File: config.mk
export PLATFORM = ihp-sg13g2
export DESIGN_NAME = sid_spi_bus
export DESIGN_NICKNAME = d
export VERILOG_FILES = /design/src/rtl/sid_spi_bus.sv
export SDC_FILE = /design/constraint.sdc
export NUM_CORES = 1
export LEC_CHECK = 0
export ABC_AREA = 1
export BUFFER_PORTS_ARGS = -buffer_cell sg13g2_buf_1
export CAP_MARGIN = 20
export CORE_ASPECT_RATIO = 1.75
export CORE_MARGIN = 18
export CORE_UTILIZATION = 50
export DETAILED_ROUTE_END_ITERATION = 16
export PLACE_DENSITY = 0.8
export REMOVE_ABC_BUFFERS = 1
export SLEW_MARGIN = 5
export SYNTH_ARGS = -nofsm -noshare
export SYNTH_HDL_FRONTEND = slang
export SYNTH_SLANG_ARGS = --single-unit
File: constraint.sdc
create_clock -name CLK -period 1.8 [get_ports CLK]
set_input_delay 0 -clock CLK [delete_from_list [all_inputs] [get_ports CLK]]
set_output_delay 0 -clock CLK [all_outputs]
set_load 0.005 [all_outputs]
File: src/rtl/sid_spi_bus.sv
// sid_spi_bus
//   Bridges spi_slave to sid. Received SPI bytes are decoded as a two-byte
//   write protocol (header 1AAAAADD, then data 0xDDDDDD). Each completed write
//   {addr, data} is queued in a FIFO. At most one entry is issued to the SID
//   per 1 MHz CLKen tick, so burst SPI traffic reaches the SID at bus rate.
//
//   Optional build macro: SID_BUS_STATUS_EN
//     defined   : LEVEL, OVF and ERR are live.
//     undefined : LEVEL, OVF and ERR are tied to 0 and no flag logic is built.
//
// Parameters
//   DEPTH  FIFO entries (power of 2, >= 2)
//   AW     log2(DEPTH)
//
// Ports
//   CLK        in   system clock (12 MHz)
//   RSTn       in   asynchronous active-low reset
//   SPI_DATA   in   [7:0] byte from spi_slave, valid when SPI_RECV=1
//   SPI_RECV   in   1-cycle strobe qualifying SPI_DATA
//   CLKen      in   1 MHz enable from sid_clk
//   WR         out  1-cycle write strobe to sid (registered)
//   ADDR       out  [4:0] SID register address, held between writes
//   DATAW      out  [7:0] SID write data, held between writes
//   LEVEL      out  [AW:0] FIFO occupancy 0..DEPTH
//   OVF        out  sticky: completed write dropped on a full FIFO
//   ERR        out  sticky: data byte received with no header latched
//   DBG_STATE  out  decoder state (0 = HDR_WAIT, 1 = DATA_WAIT)
//
// Handshake: SPI_RECV is a qualifier-only strobe (no back-pressure); a byte
//   is consumed on every cycle SPI_RECV=1. WR is a single-cycle strobe with
//   ADDR/DATAW valid in the same cycle; the SID has no ready.

module sid_spi_bus #(
  parameter int DEPTH = 16,
  parameter int AW    = 4
) (
  input  logic          CLK,
  input  logic          RSTn,
  input  logic [7:0]    SPI_DATA,
  input  logic          SPI_RECV,
  input  logic          CLKen,
  output logic          WR,
  output logic [4:0]    ADDR,
  output logic [7:0]    DATAW,
  output logic [AW:0]   LEVEL,
  output logic          OVF,
  output logic          ERR,
  output logic          DBG_STATE
);

  localparam int              EW       = 13;
  localparam logic [AW:0]     LP_DEPTH = (AW+1)'(DEPTH);

  typedef enum logic {
    HDR_WAIT  = 1'b0,
    DATA_WAIT = 1'b1
  } dec_state_t;

  dec_state_t       r_state, w_state_next;
  logic [4:0]       r_hdr_addr;
  logic [1:0]       r_hdr_msb;
  logic             w_hdr_load;
  logic             w_push;
  logic             w_proto_err;
  logic [EW-1:0]    w_push_entry;

  logic [EW-1:0]    r_mem [DEPTH];
  logic [AW-1:0]    r_wr_ptr, r_rd_ptr;
  logic [AW:0]      r_count;
  logic             w_full, w_empty, w_pop, w_push_ok, w_drop;

  logic             r_wr;
  logic [4:0]       r_addr;
  logic [7:0]       r_dataw;

  // Decoder: advances only on SPI_RECV
  always_ff @(posedge CLK or negedge RSTn) begin
    if (!RSTn) begin
      r_state    <= HDR_WAIT;
      r_hdr_addr <= '0;
      r_hdr_msb  <= '0;
    end else begin
      r_state <= w_state_next;
      if (w_hdr_load) begin
        r_hdr_addr <= SPI_DATA[6:2];
        r_hdr_msb  <= SPI_DATA[1:0];
      end
    end
  end

  always_comb begin
    w_state_next = r_state;
    w_hdr_load   = 1'b0;
    w_push       = 1'b0;
    w_proto_err  = 1'b0;
    if (SPI_RECV) begin
      case (r_state)
        HDR_WAIT: begin
          if (SPI_DATA[7]) begin
            w_hdr_load   = 1'b1;
            w_state_next = DATA_WAIT;
          end else begin
            w_proto_err  = 1'b1;
          end
        end
        DATA_WAIT: begin
          if (SPI_DATA[7]) begin
            // A new header simply replaces the pending one.
            w_hdr_load   = 1'b1;
          end else begin
            w_push       = 1'b1;
            w_state_next = HDR_WAIT;
          end
        end
        default: w_state_next = HDR_WAIT;
      endcase
    end
  end

  // Bit 6 of the data byte is intentionally not part of the entry.
  assign w_push_entry = {r_hdr_addr, r_hdr_msb, SPI_DATA[5:0]};

  // FIFO control
  assign w_full    = (r_count == LP_DEPTH);
  assign w_empty   = (r_count == '0);
  // The !r_wr term keeps WR from ever being high two cycles in a row,
  // even if CLKen is held high.
  assign w_pop     = CLKen && !w_empty && !r_wr;
  // When full, a simultaneous pop frees the slot the push lands in.
  assign w_push_ok = w_push && (!w_full || w_pop);
  assign w_drop    = w_push && w_full && !w_pop;

  always_ff @(posedge CLK) begin
    if (w_push_ok) r_mem[r_wr_ptr] <= w_push_entry;
  end

  always_ff @(posedge CLK or negedge RSTn) begin
    if (!RSTn) begin
      r_wr_ptr <= '0;
      r_rd_ptr <= '0;
      r_count  <= '0;
    end else begin
      if (w_push_ok) r_wr_ptr <= r_wr_ptr + AW'(1);
      if (w_pop)     r_rd_ptr <= r_rd_ptr + AW'(1);
      case ({w_push_ok, w_pop})
        2'b10:   r_count <= r_count + (AW+1)'(1);
        2'b01:   r_count <= r_count - (AW+1)'(1);
        default: r_count <= r_count;
      endcase
    end
  end

  // Issue stage: WR and the bus follow the pop by one cycle
  always_ff @(posedge CLK or negedge RSTn) begin
    if (!RSTn) begin
      r_wr    <= 1'b0;
      r_addr  <= '0;
      r_dataw <= '0;
    end else begin
      r_wr <= w_pop;
      if (w_pop) begin
        {r_addr, r_dataw} <= r_mem[r_rd_ptr];
      end
    end
  end

  assign WR        = r_wr;
  assign ADDR      = r_addr;
  assign DATAW     = r_dataw;
  assign DBG_STATE = r_state;

`ifdef SID_BUS_STATUS_EN
  logic r_ovf, r_err;

  always_ff @(posedge CLK or negedge RSTn) begin
    if (!RSTn) begin
      r_ovf <= 1'b0;
      r_err <= 1'b0;
    end else begin
      if (w_drop)      r_ovf <= 1'b1;
      if (w_proto_err) r_err <= 1'b1;
    end
  end

  assign LEVEL = r_count;
  assign OVF   = r_ovf;
  assign ERR   = r_err;
`else
  logic w_unused_status;
  assign w_unused_status = w_drop | w_proto_err;
  assign LEVEL = '0;
  assign OVF   = 1'b0;
  assign ERR   = 1'b0;
`endif

endmodule

==> flow_summary.ini, run 1 <==
[timing]
finalSetupViolations = 0
min_period_ns = 1.62
hold_viol = 0
period_share_pct = 90.1
rsz0062_at_grt = no
drv_fanout = 0
clock_skew_ns = 0.00453
max_slew_margin_pct = 84.9
tightest_slew_ns = 0.379
hold_ws_ns = 0.0170
fin_setup_tns_ns = 0
drv_slew = 0
max_freq_ghz = 0.616

[critical_path]
start_kind = register
rrSetupSlack_ns = 0.18
critPathKind = register to register
cp_data_required_time_ns = 1.95
reg2reg_to = r_mem[1][7]
worst_setup_path_end_kind = register
reg2reg_from = r_count[0]
cp.arrival_ns = 1.77
reg2reg_depth = 9
crit_path_max_fanout = 8

[floorplanning]
die-area_um2 = 58600
core-area_um2 = 41500
die_h_um = 307
taps = 0
ios = 34
rows = 71
start_util_pct = 50.6
die_w_um = 191

[placement]
dp_hpwl_um = 31300
dp.cells = 1538
place_area_um2 = 22500
globalplace.congestion = 0.459
buffer_ports.inserted = 26

[final_layout]
final_layout_size_suffix_gt1_share_pct = 5.03
diodes = 0
utilization_pct = 58.8
nNetsFinal = 1601
area_growth_pct = 16.2
fillers = 2171
final_cells = 1589
final_area_um2 = 24400

[global_route]
grt_overflow = 0
grt_first_pass_wirelength_um = 63700
grt_pass1_vias = 9234
antenna_found_initial = 0
grt_max_degree = 9
globalRouteTotalUtil_pct = 9.45

[routing]
first_pass_iters = 5
wl_per_cell_um = 26.0
viasPerCell = 6.11
drt_iter0_drc = 587
vias = 9715
antenna_left = 0
finalWirelength_um = 41300
drc = 0

[min_path]
whs_path_depth = 3
min_delay_worst_endpoint = r_mem[0][2]
hp-start = SPI_DATA[2]
hold_path_class = input port to register

[synthesis]
synthTopCellsByArea = dfrbpq_1 57%, o21ai_1 9.6%, nand2_1 9.5%
synthDistinctLibCells = 29
postSynthCellCount = 1256
avgSynthCellArea_um2 = 16.7
synth_top_area_share_pct = 56.7
yosys.area.top_type = dfrbpq_1
ys_ff_latch = 243
seq_area_frac_synth_pct = 56.7
syn_area_um2 = 21000
ys_warn_count = 1

[clock_network]
cts_resized = 0
clk_root_buffer_cell = buf_8
numCtsBuffers = 40
path_clk_slew_ns = 0.03
cts_setup_buffers = 0
cts_tree = built
clk_latency_ns = 0.29
clk_path_buf_depth = 3
cts_num_sinks = 243
cts_hold_buf = 9
ctsHtreeMaxLevel = 3

[pwr]
p_per_area_nw_per_um2 = 763
irDropWorstVdd_uv = 12700
p_leak_nw = 1210

[job]
maxCapViolCount = 0

[run_status]
status = finished, final reports clean
-- placed cells by master (no fill, tap or decap), types with 9 or more instances in the layout --
cell	instances
buf_8	11
buf_2	15
buf_1	155
nand3_1	132
inv_1	39
nor2_1	13
buf_16	33
nand2_1	274
a21oi_1	47
tiehi	208
and2_1	13
o21ai_1	222
nand2b_1	106
dlygate4sd3_1	9
a22oi_1	24
dfrbpq_1	243
-- synthesized netlist by cell type, drive strengths merged --
cell type and count:
a21oi 47, a22oi 24, and2 13, buf 109, dfrbpq 243, inv 42
nand2 279, nand2b 106, nand3 132, nand3b 2, nand4 1, nor2 16
nor2b 4, nor3 4, o21ai 222, or2 1, tiehi 1, tielo 1
xnor2 7, xor2 2
-- where the power goes --
group          internal [mW]  switching (mW)  total, mW
sequential              9.41           0.542       9.95
combinational           1.55            2.50       4.05
clock                   3.03            1.58       4.60
total                   14.0            4.62       18.6
-- how the worst max path moves through the flow --
stage	to	cells past startpoint	slack (ns)	start
floorplan	DATAW[5]	7	-0.54	r_rd_ptr[1]
global placement	r_mem[1][0]	9	0.27	r_count[2]
detailed placement	r_mem[1][7]	9	0.21	r_count[2]
CTS	r_mem[9][7]	9	0.19	r_count[0]
global route	r_mem[9][7]	9	0.05	r_count[0]
finish	r_mem[1][7]	9	0.18	r_count[0]
-- critical path: stages, from the launching register on --
cell and delay (ns):
dfrbpq_1 0.24, nor2_2 0.07, nand2_2 0.04, nor2_2 0.04, nor2_2 0.15, inv_4 0.07
nor3_2 0.16, nand2_1 0.38, buf_1 0.21, o21ai_1 0.12
-- sequential cells by signal (all words and copies together) (netlist names) --
name        flops
r_hdr_addr      5
r_mem         208
r_count         5
DATAW           8
r_hdr_msb       2
DBG_STATE       1
r_wr_ptr        4
r_rd_ptr        4
WR              1
ADDR            5
-- metal layers --
metal	wire length, µm	share of wire (%)	up-vias	track usage [%]
Metal1	-	-	4812	-
Metal2	22100	53	4464	26.3
Metal3	15700	38	433	12.6
Metal4	3480	8.4	6	0.437
Metal5	22	0.053	-	0
-- metrics by stage --
step	setup WS (ns)	total power, mW
after floorplan	-0.541	12.4
after global placement	0.268	13.8
after detailed placement	0.210	14.0
after CTS	0.190	18.6
after global routing	0.0515	19.4
final	0.177	18.6
-- layout make-up --
cell class | count | area [µm²] | area share (%)
clock buffer | 42 | 1710 | 7.01
tie | 215 | 1560 | 6.40
sequential | 243 | 11900 | 48.8
timing repair buffer | 187 | 1540 | 6.33
multi-input combinational | 860 | 7420 | 30.4
inverter | 42 | 238 | 0.975
-- kinds of logic (layout without fill, tap and decap cells) --
kind of cell,Yosys count,in the layout,share of synthesized area [%]
buf+inv,151,271,7.83
xor+xnor,9,9,0.623
simple gates,558,558,21.9
flops,243,243,56.7
other cells,2,215,0.0692
compound gates,293,293,12.9
No activity file was read; power rests on OpenSTA's default activity.
==> run 2, diff against run 1 <==
--- a/config.mk
+++ b/config.mk
@@ -9,10 +9,10 @@
 export BUFFER_PORTS_ARGS = -buffer_cell sg13g2_buf_1
 export CAP_MARGIN = 20
 export CORE_ASPECT_RATIO = 1.75
-export CORE_MARGIN = 18
+export CORE_MARGIN = 22
 export CORE_UTILIZATION = 50
 export DETAILED_ROUTE_END_ITERATION = 16
-export PLACE_DENSITY = 0.8
+export PLACE_DENSITY = 0.67
 export REMOVE_ABC_BUFFERS = 1
 export SLEW_MARGIN = 5
 export SYNTH_ARGS = -nofsm -noshare
==> run 2 against run 1 <==
Net effect: maximum frequency fell by 2.3%; clock power barely moved; largest cell class unchanged; critical path type unchanged; sequential cell count unchanged.
==> flow_summary.ini, run 2 (synthesis gave the netlist of run 1 again) <==
[critical_path]
reg2reg_depth = 10
crit_path_max_fanout = 8
cp_data_required_time_ns = 1.96
critPathKind = register to register
reg2reg_to = r_mem[1][9]
reg2reg_from = r_count[0]
start_kind = register
cp.arrival_ns = 1.82
rrSetupSlack_ns = 0.14
worst_setup_path_end_kind = register

[timing]
clock_skew_ns = 0.00665
drv_slew = 0
min_period_ns = 1.66
period_share_pct = 92.2
tightest_slew_ns = 0.440
rsz0062_at_grt = no
max_slew_margin_pct = 82.4
finalSetupViolations = 0
drv_fanout = 0
max_freq_ghz = 0.602
hold_viol = 0

[floorplanning]
core-area_um2 = 41500
ios = 34
die_h_um = 315
taps = 0
rows = 71
die_w_um = 199
start_util_pct = 50.6
die-area_um2 = 62600

[pwr]
irDropWorstVdd_uv = 22800
power_mw = 18.5
p_per_area_nw_per_um2 = 762
p_leak_nw = 1200

[placement]
buffer_ports.inserted = 26
globalplace.congestion = 0.480
dp_hpwl_um = 31800

[global_route]
globalRouteTotalUtil_pct = 9.06
antenna_found_initial = 0
grt_overflow = 0
grt_first_pass_wirelength_um = 64600
grt_max_degree = 9
grt_pass1_vias = 9310

[min_path]
hold_path_class = input port to async pin

[routing]
wl_metal2_um = 22500
metal3_wirelength_um = 17100
finalWirelength_um = 42100
wl_metal4_um = 2450
vias = 9455
drt_iter0_drc = 568
first_pass_iters = 4
drc = 0
viasPerCell = 5.95
antenna_left = 0
wl_per_cell_um = 26.5

[clock_network]
cts_tree = built
path_clk_slew_ns = 0.02
numCtsBuffers = 40
cts_hold_buf = 8
clk_path_buf_depth = 3
clk_root_buffer_cell = buf_8
ctsHtreeMaxLevel = 3
clk_latency_ns = 0.29
cts_resized = 0
cts_setup_buffers = 0
cts_num_sinks = 243

[final_layout]
regMostFlops = r_mem
diodes = 0
mostFrequentLayoutCells = 274 x nand2_1, 243 x dfrbpq_1, 222 x o21ai_1, 208 x tiehi, 153 x buf_1
nNetsFinal = 1601
utilization_pct = 58.7
layout_commonest_cell = nand2_1
largest_reg_flops = 208
area_growth_pct = 16.0
final_layout_size_suffix_gt1_share_pct = 5.22

[run_status]
status = finished, final reports clean

[job]
maxCapViolCount = 0
run 2: cell count changes in the layout (fill, tap and decap cells not counted), sizes merged:
cell	before	now
buf	220	221
dlygate4sd3	9	8
run 2: stage by stage:
| step | hold WS (ns) | setup WS, ns | area, µm² | cells | setup TNS (ns) |
|---|---|---|---|---|---|
| floorplan | 0.0810 | -0.541 | 21100 | 1360 | -6.90 |
| global placement | 0.179 | 0.195 | 22500 | 1539 | 0 |
| detailed placement | 0.187 | 0.175 | 22500 | 1539 | 0 |
| CTS | 0.0127 | 0.157 | 24300 | 1589 | 0 |
| global route | 0.0447 | 0.0467 | 24300 | 1589 | 0 |
| finish | 0.0416 | 0.140 | 24300 | 1589 | 0 |
run 2: report_power, final:
group / internal (mW) / total [mW] / switching (mW)
Combinational: 1.50 / 4.01 / 2.51
Sequential: 9.41 / 9.94 / 0.532
Clock: 3.03 / 4.60 / 1.57
Total: 13.9 / 18.5 / 4.61
run 2: per-layer routing:
metal / track usage [%] / up-vias / part of all wire, %
Metal1: - / 4811 / -
Metal2: 24.0 / 4369 / 53
Metal3: 13.1 / 275 / 41
Metal4: 0.404 / 0 / 5.8
Metal5: 0 / - / 0
run 2: worst max-delay path by stage:
stage                      startpoint  slack (ns)           to  cells after the start
final                      r_count[0]        0.14  r_mem[1][9]                     10
after global routing       r_count[0]        0.05  r_mem[1][3]                      9
after CTS                  r_count[0]        0.16  r_mem[1][3]                      9
after detailed placement   r_count[0]        0.18  r_mem[1][4]                      9
after global placement     r_count[0]        0.19  r_mem[1][4]                      9
after floorplan           r_rd_ptr[1]       -0.54     DATAW[5]                      7
run 2: final cells by class:
type                            count  area, µm²
Multi-Input combinational cell    860       7420
Timing Repair Buffer              187       1500
Fill cell                        2251      17100
Sequential cell                   243      11900
Clock buffer                       42       1710
Tie cell                          215       1560
Inverter                           42        238
run 2: worst max-delay path, cell delays in order, from the launching register on:
cell	delay (ns)
dfrbpq_1	0.24
nor2_2	0.07
nand2_2	0.04
nor2_2	0.04
nor2_2	0.16
inv_4	0.07
nor3_2	0.14
nand2_1	0.42
buf_2	0.23
nand2_1	0.07
o21ai_1	0.05
==> run 3, diff against run 2 <==
--- a/config.mk
+++ b/config.mk
@@ -8,7 +8,7 @@
 export ABC_AREA = 1
 export BUFFER_PORTS_ARGS = -buffer_cell sg13g2_buf_1
 export CAP_MARGIN = 20
-export CORE_ASPECT_RATIO = 1.75
+export CORE_ASPECT_RATIO = 1.25
 export CORE_MARGIN = 22
 export CORE_UTILIZATION = 50
 export DETAILED_ROUTE_END_ITERATION = 16
==> run 3 against run 2 <==
Net effect: maximum frequency up 3.1%; critical endpoint is now r_mem[0][0]; clock-buffer cell count unchanged; die area down 0.95%; clock power about the same.
==> flow_summary.ini, run 3 (synthesis gave the netlist of run 1 again) <==
[clock_network]
ctsHtreeMaxLevel = 3
path_clk_slew_ns = 0.03
numCtsBuffers = 40
cts_num_sinks = 243
clk_path_buf_depth = 3
cts_setup_buffers = 0
clk_latency_ns = 0.29
cts_tree = built
clk_root_buffer_cell = buf_8
cts_resized = 0

[timing]
max_freq_ghz = 0.621
clock_skew_ns = 0.00687
drv_slew = 0
hold_ws_ns = 0.0241
drv_fanout = 0
setup_ws_ns = 0.190
min_period_ns = 1.61
period_share_pct = 89.4
hold_viol = 0
tightest_slew_ns = 0.449
fin_setup_tns_ns = 0
finalSetupViolations = 0
max_slew_margin_pct = 82.1
rsz0062_at_grt = no

[routing]
viasPerCell = 5.80
metal3_wirelength_um = 18000
finalWirelength_um = 41000
wl_metal2_um = 21700
first_pass_iters = 5
wl_metal4_um = 1280
drc = 0
drt_iter0_drc = 553
antenna_left = 0
wl_per_cell_um = 25.8
vias = 9198

[pwr]
clkPwrFrac_pct = 24.8
seqPwrFrac_pct = 53.8
sw_frac_of_total_pct = 24.6
p_int_mw = 14.0
p_leak_nw = 1200
p_per_area_nw_per_um2 = 761
power_frac_comb_pct = 21.4
switching_power_mw = 4.56
power_mw = 18.5
irDropWorstVdd_uv = 21200

[min_path]
whs_path_depth = 3
hold_path_class = input port to register

[critical_path]
worst_setup_path_end_kind = register
cp_data_required_time_ns = 1.95
slowest_stage = nand2_1
critPathBufInv = 2
crit_path_max_fanout = 8
cp.depth = 9
cpPeakStageDelay_ns = 0.42
critPathKind = register to register
start_kind = register
cpLargestDelayFamily = simple AND/OR/NAND/NOR gates
path_common_cell = nor2_2
reg2reg_depth = 9
cp.arrival_ns = 1.76
path_cells = nor2_1 -> nand2_2 -> nor2_2 -> nor2_2 -> inv_4 -> nor3_2 -> nand2_1 -> buf_4 -> o21ai_1

[global_route]
grt_first_pass_wirelength_um = 63100
antenna_found_initial = 0
grt_pass1_vias = 9210
globalRouteTotalUtil_pct = 8.85
grt_overflow = 0
grt_max_degree = 9

[final_layout]
largest_reg_flops = 208
fillers = 2230
mostFrequentLayoutCells = 274 x nand2_1, 243 x dfrbpq_1, 222 x o21ai_1, 208 x tiehi, 155 x buf_1
final_layout_size_suffix_gt1_share_pct = 5.04
diodes = 0
layout_commonest_cell = nand2_1
area_growth_pct = 16.0
regMostFlops = r_mem
nNetsFinal = 1599

[floorplanning]
start_util_pct = 50.6
ios = 34
die_w_um = 227
die_h_um = 273
die-area_um2 = 62000
taps = 0
rows = 60
core-area_um2 = 41500

[placement]
dp_slack_ns = 0.204
buffer_ports.inserted = 26
dp_hpwl_um = 30700
globalplace.congestion = 0.483

[run_status]
status = finished, final reports clean

[job]
maxCapViolCount = 0
## run 3: changes by cell type in the layout (fill, tap and decap cells not counted)
cell,delta
buf_2,-8
buf_8,+1
dlygate4sd3_1,-1
buf_4,+4
buf_1,+2
## run 3: metrics by stage
step                      std cells  instance area [µm²]  utilization (%)
final                          1587                24300             58.7
after global routing           1587                24300             58.7
after CTS                      1587                24300             58.7
after detailed placement       1538                22500             54.3
after global placement         1538                22500             54.3
after floorplan                1360                21100                -
## run 3: worst register-to-register path: cells and delay by family, from the launching register on
kind            cells  stage delay (ns)
compound gates      1             0.10
buf+inv             2             0.28
flops               1             0.22
simple gates        6             0.87
## run 3: layout make-up
class	count	area, µm²	share of cell area (%)
Sequential cell	243	11900	48.9
Multi-Input combinational cell	860	7420	30.5
Clock buffer	42	1710	7.02
Tie cell	215	1560	6.41
Timing Repair Buffer	185	1510	6.19
Inverter	42	238	0.977
## run 3: worst paths after layout
check | to | startpoint | slack [ns]
worst max-delay path | r_mem[0][0] | r_count[2] | 0.19
max in group asynchronous | r_wr_ptr[1] | RSTn | 1.34
worst max register to register | r_mem[0][0] | r_count[2] | 0.19
worst min register to register | r_mem[13][2] | r_mem[13][2] | 0.28
worst min-delay path | r_mem[9][0] | SPI_DATA[0] | 0.02
min in group asynchronous | ADDR[2] | RSTn | 0.11
## run 3: power groups by stage
| stage | Sequential [mW] | Clock (mW) | Combinational, mW |
|---|---|---|---|
| 3_5_place_dp | 10.0 | 0 | 3.93 |
| 4_1_cts | 9.98 | 4.62 | 3.96 |
| 5_1_grt | 10.1 | 4.82 | 4.46 |
| 2_1_floorplan | 9.93 | 0 | 2.44 |
| 3_3_place_gp | 10.0 | 0 | 3.86 |
| 6_report | 9.97 | 4.60 | 3.96 |
## run 3: metal layers
metal,part of all wire [%],up-vias,GRT usage (%)
Metal5,0.13,-,0
Metal1,-,4813,-
Metal2,53,4189,22.3
Metal4,3.1,4,0.186
Metal3,44,192,13.9
## run 3: what timing repair did
action,4_1_cts,5_1_grt
endpoints found under the hold margin,14,0
hold buffers,7,0
endpoints found under the setup margin,0,0
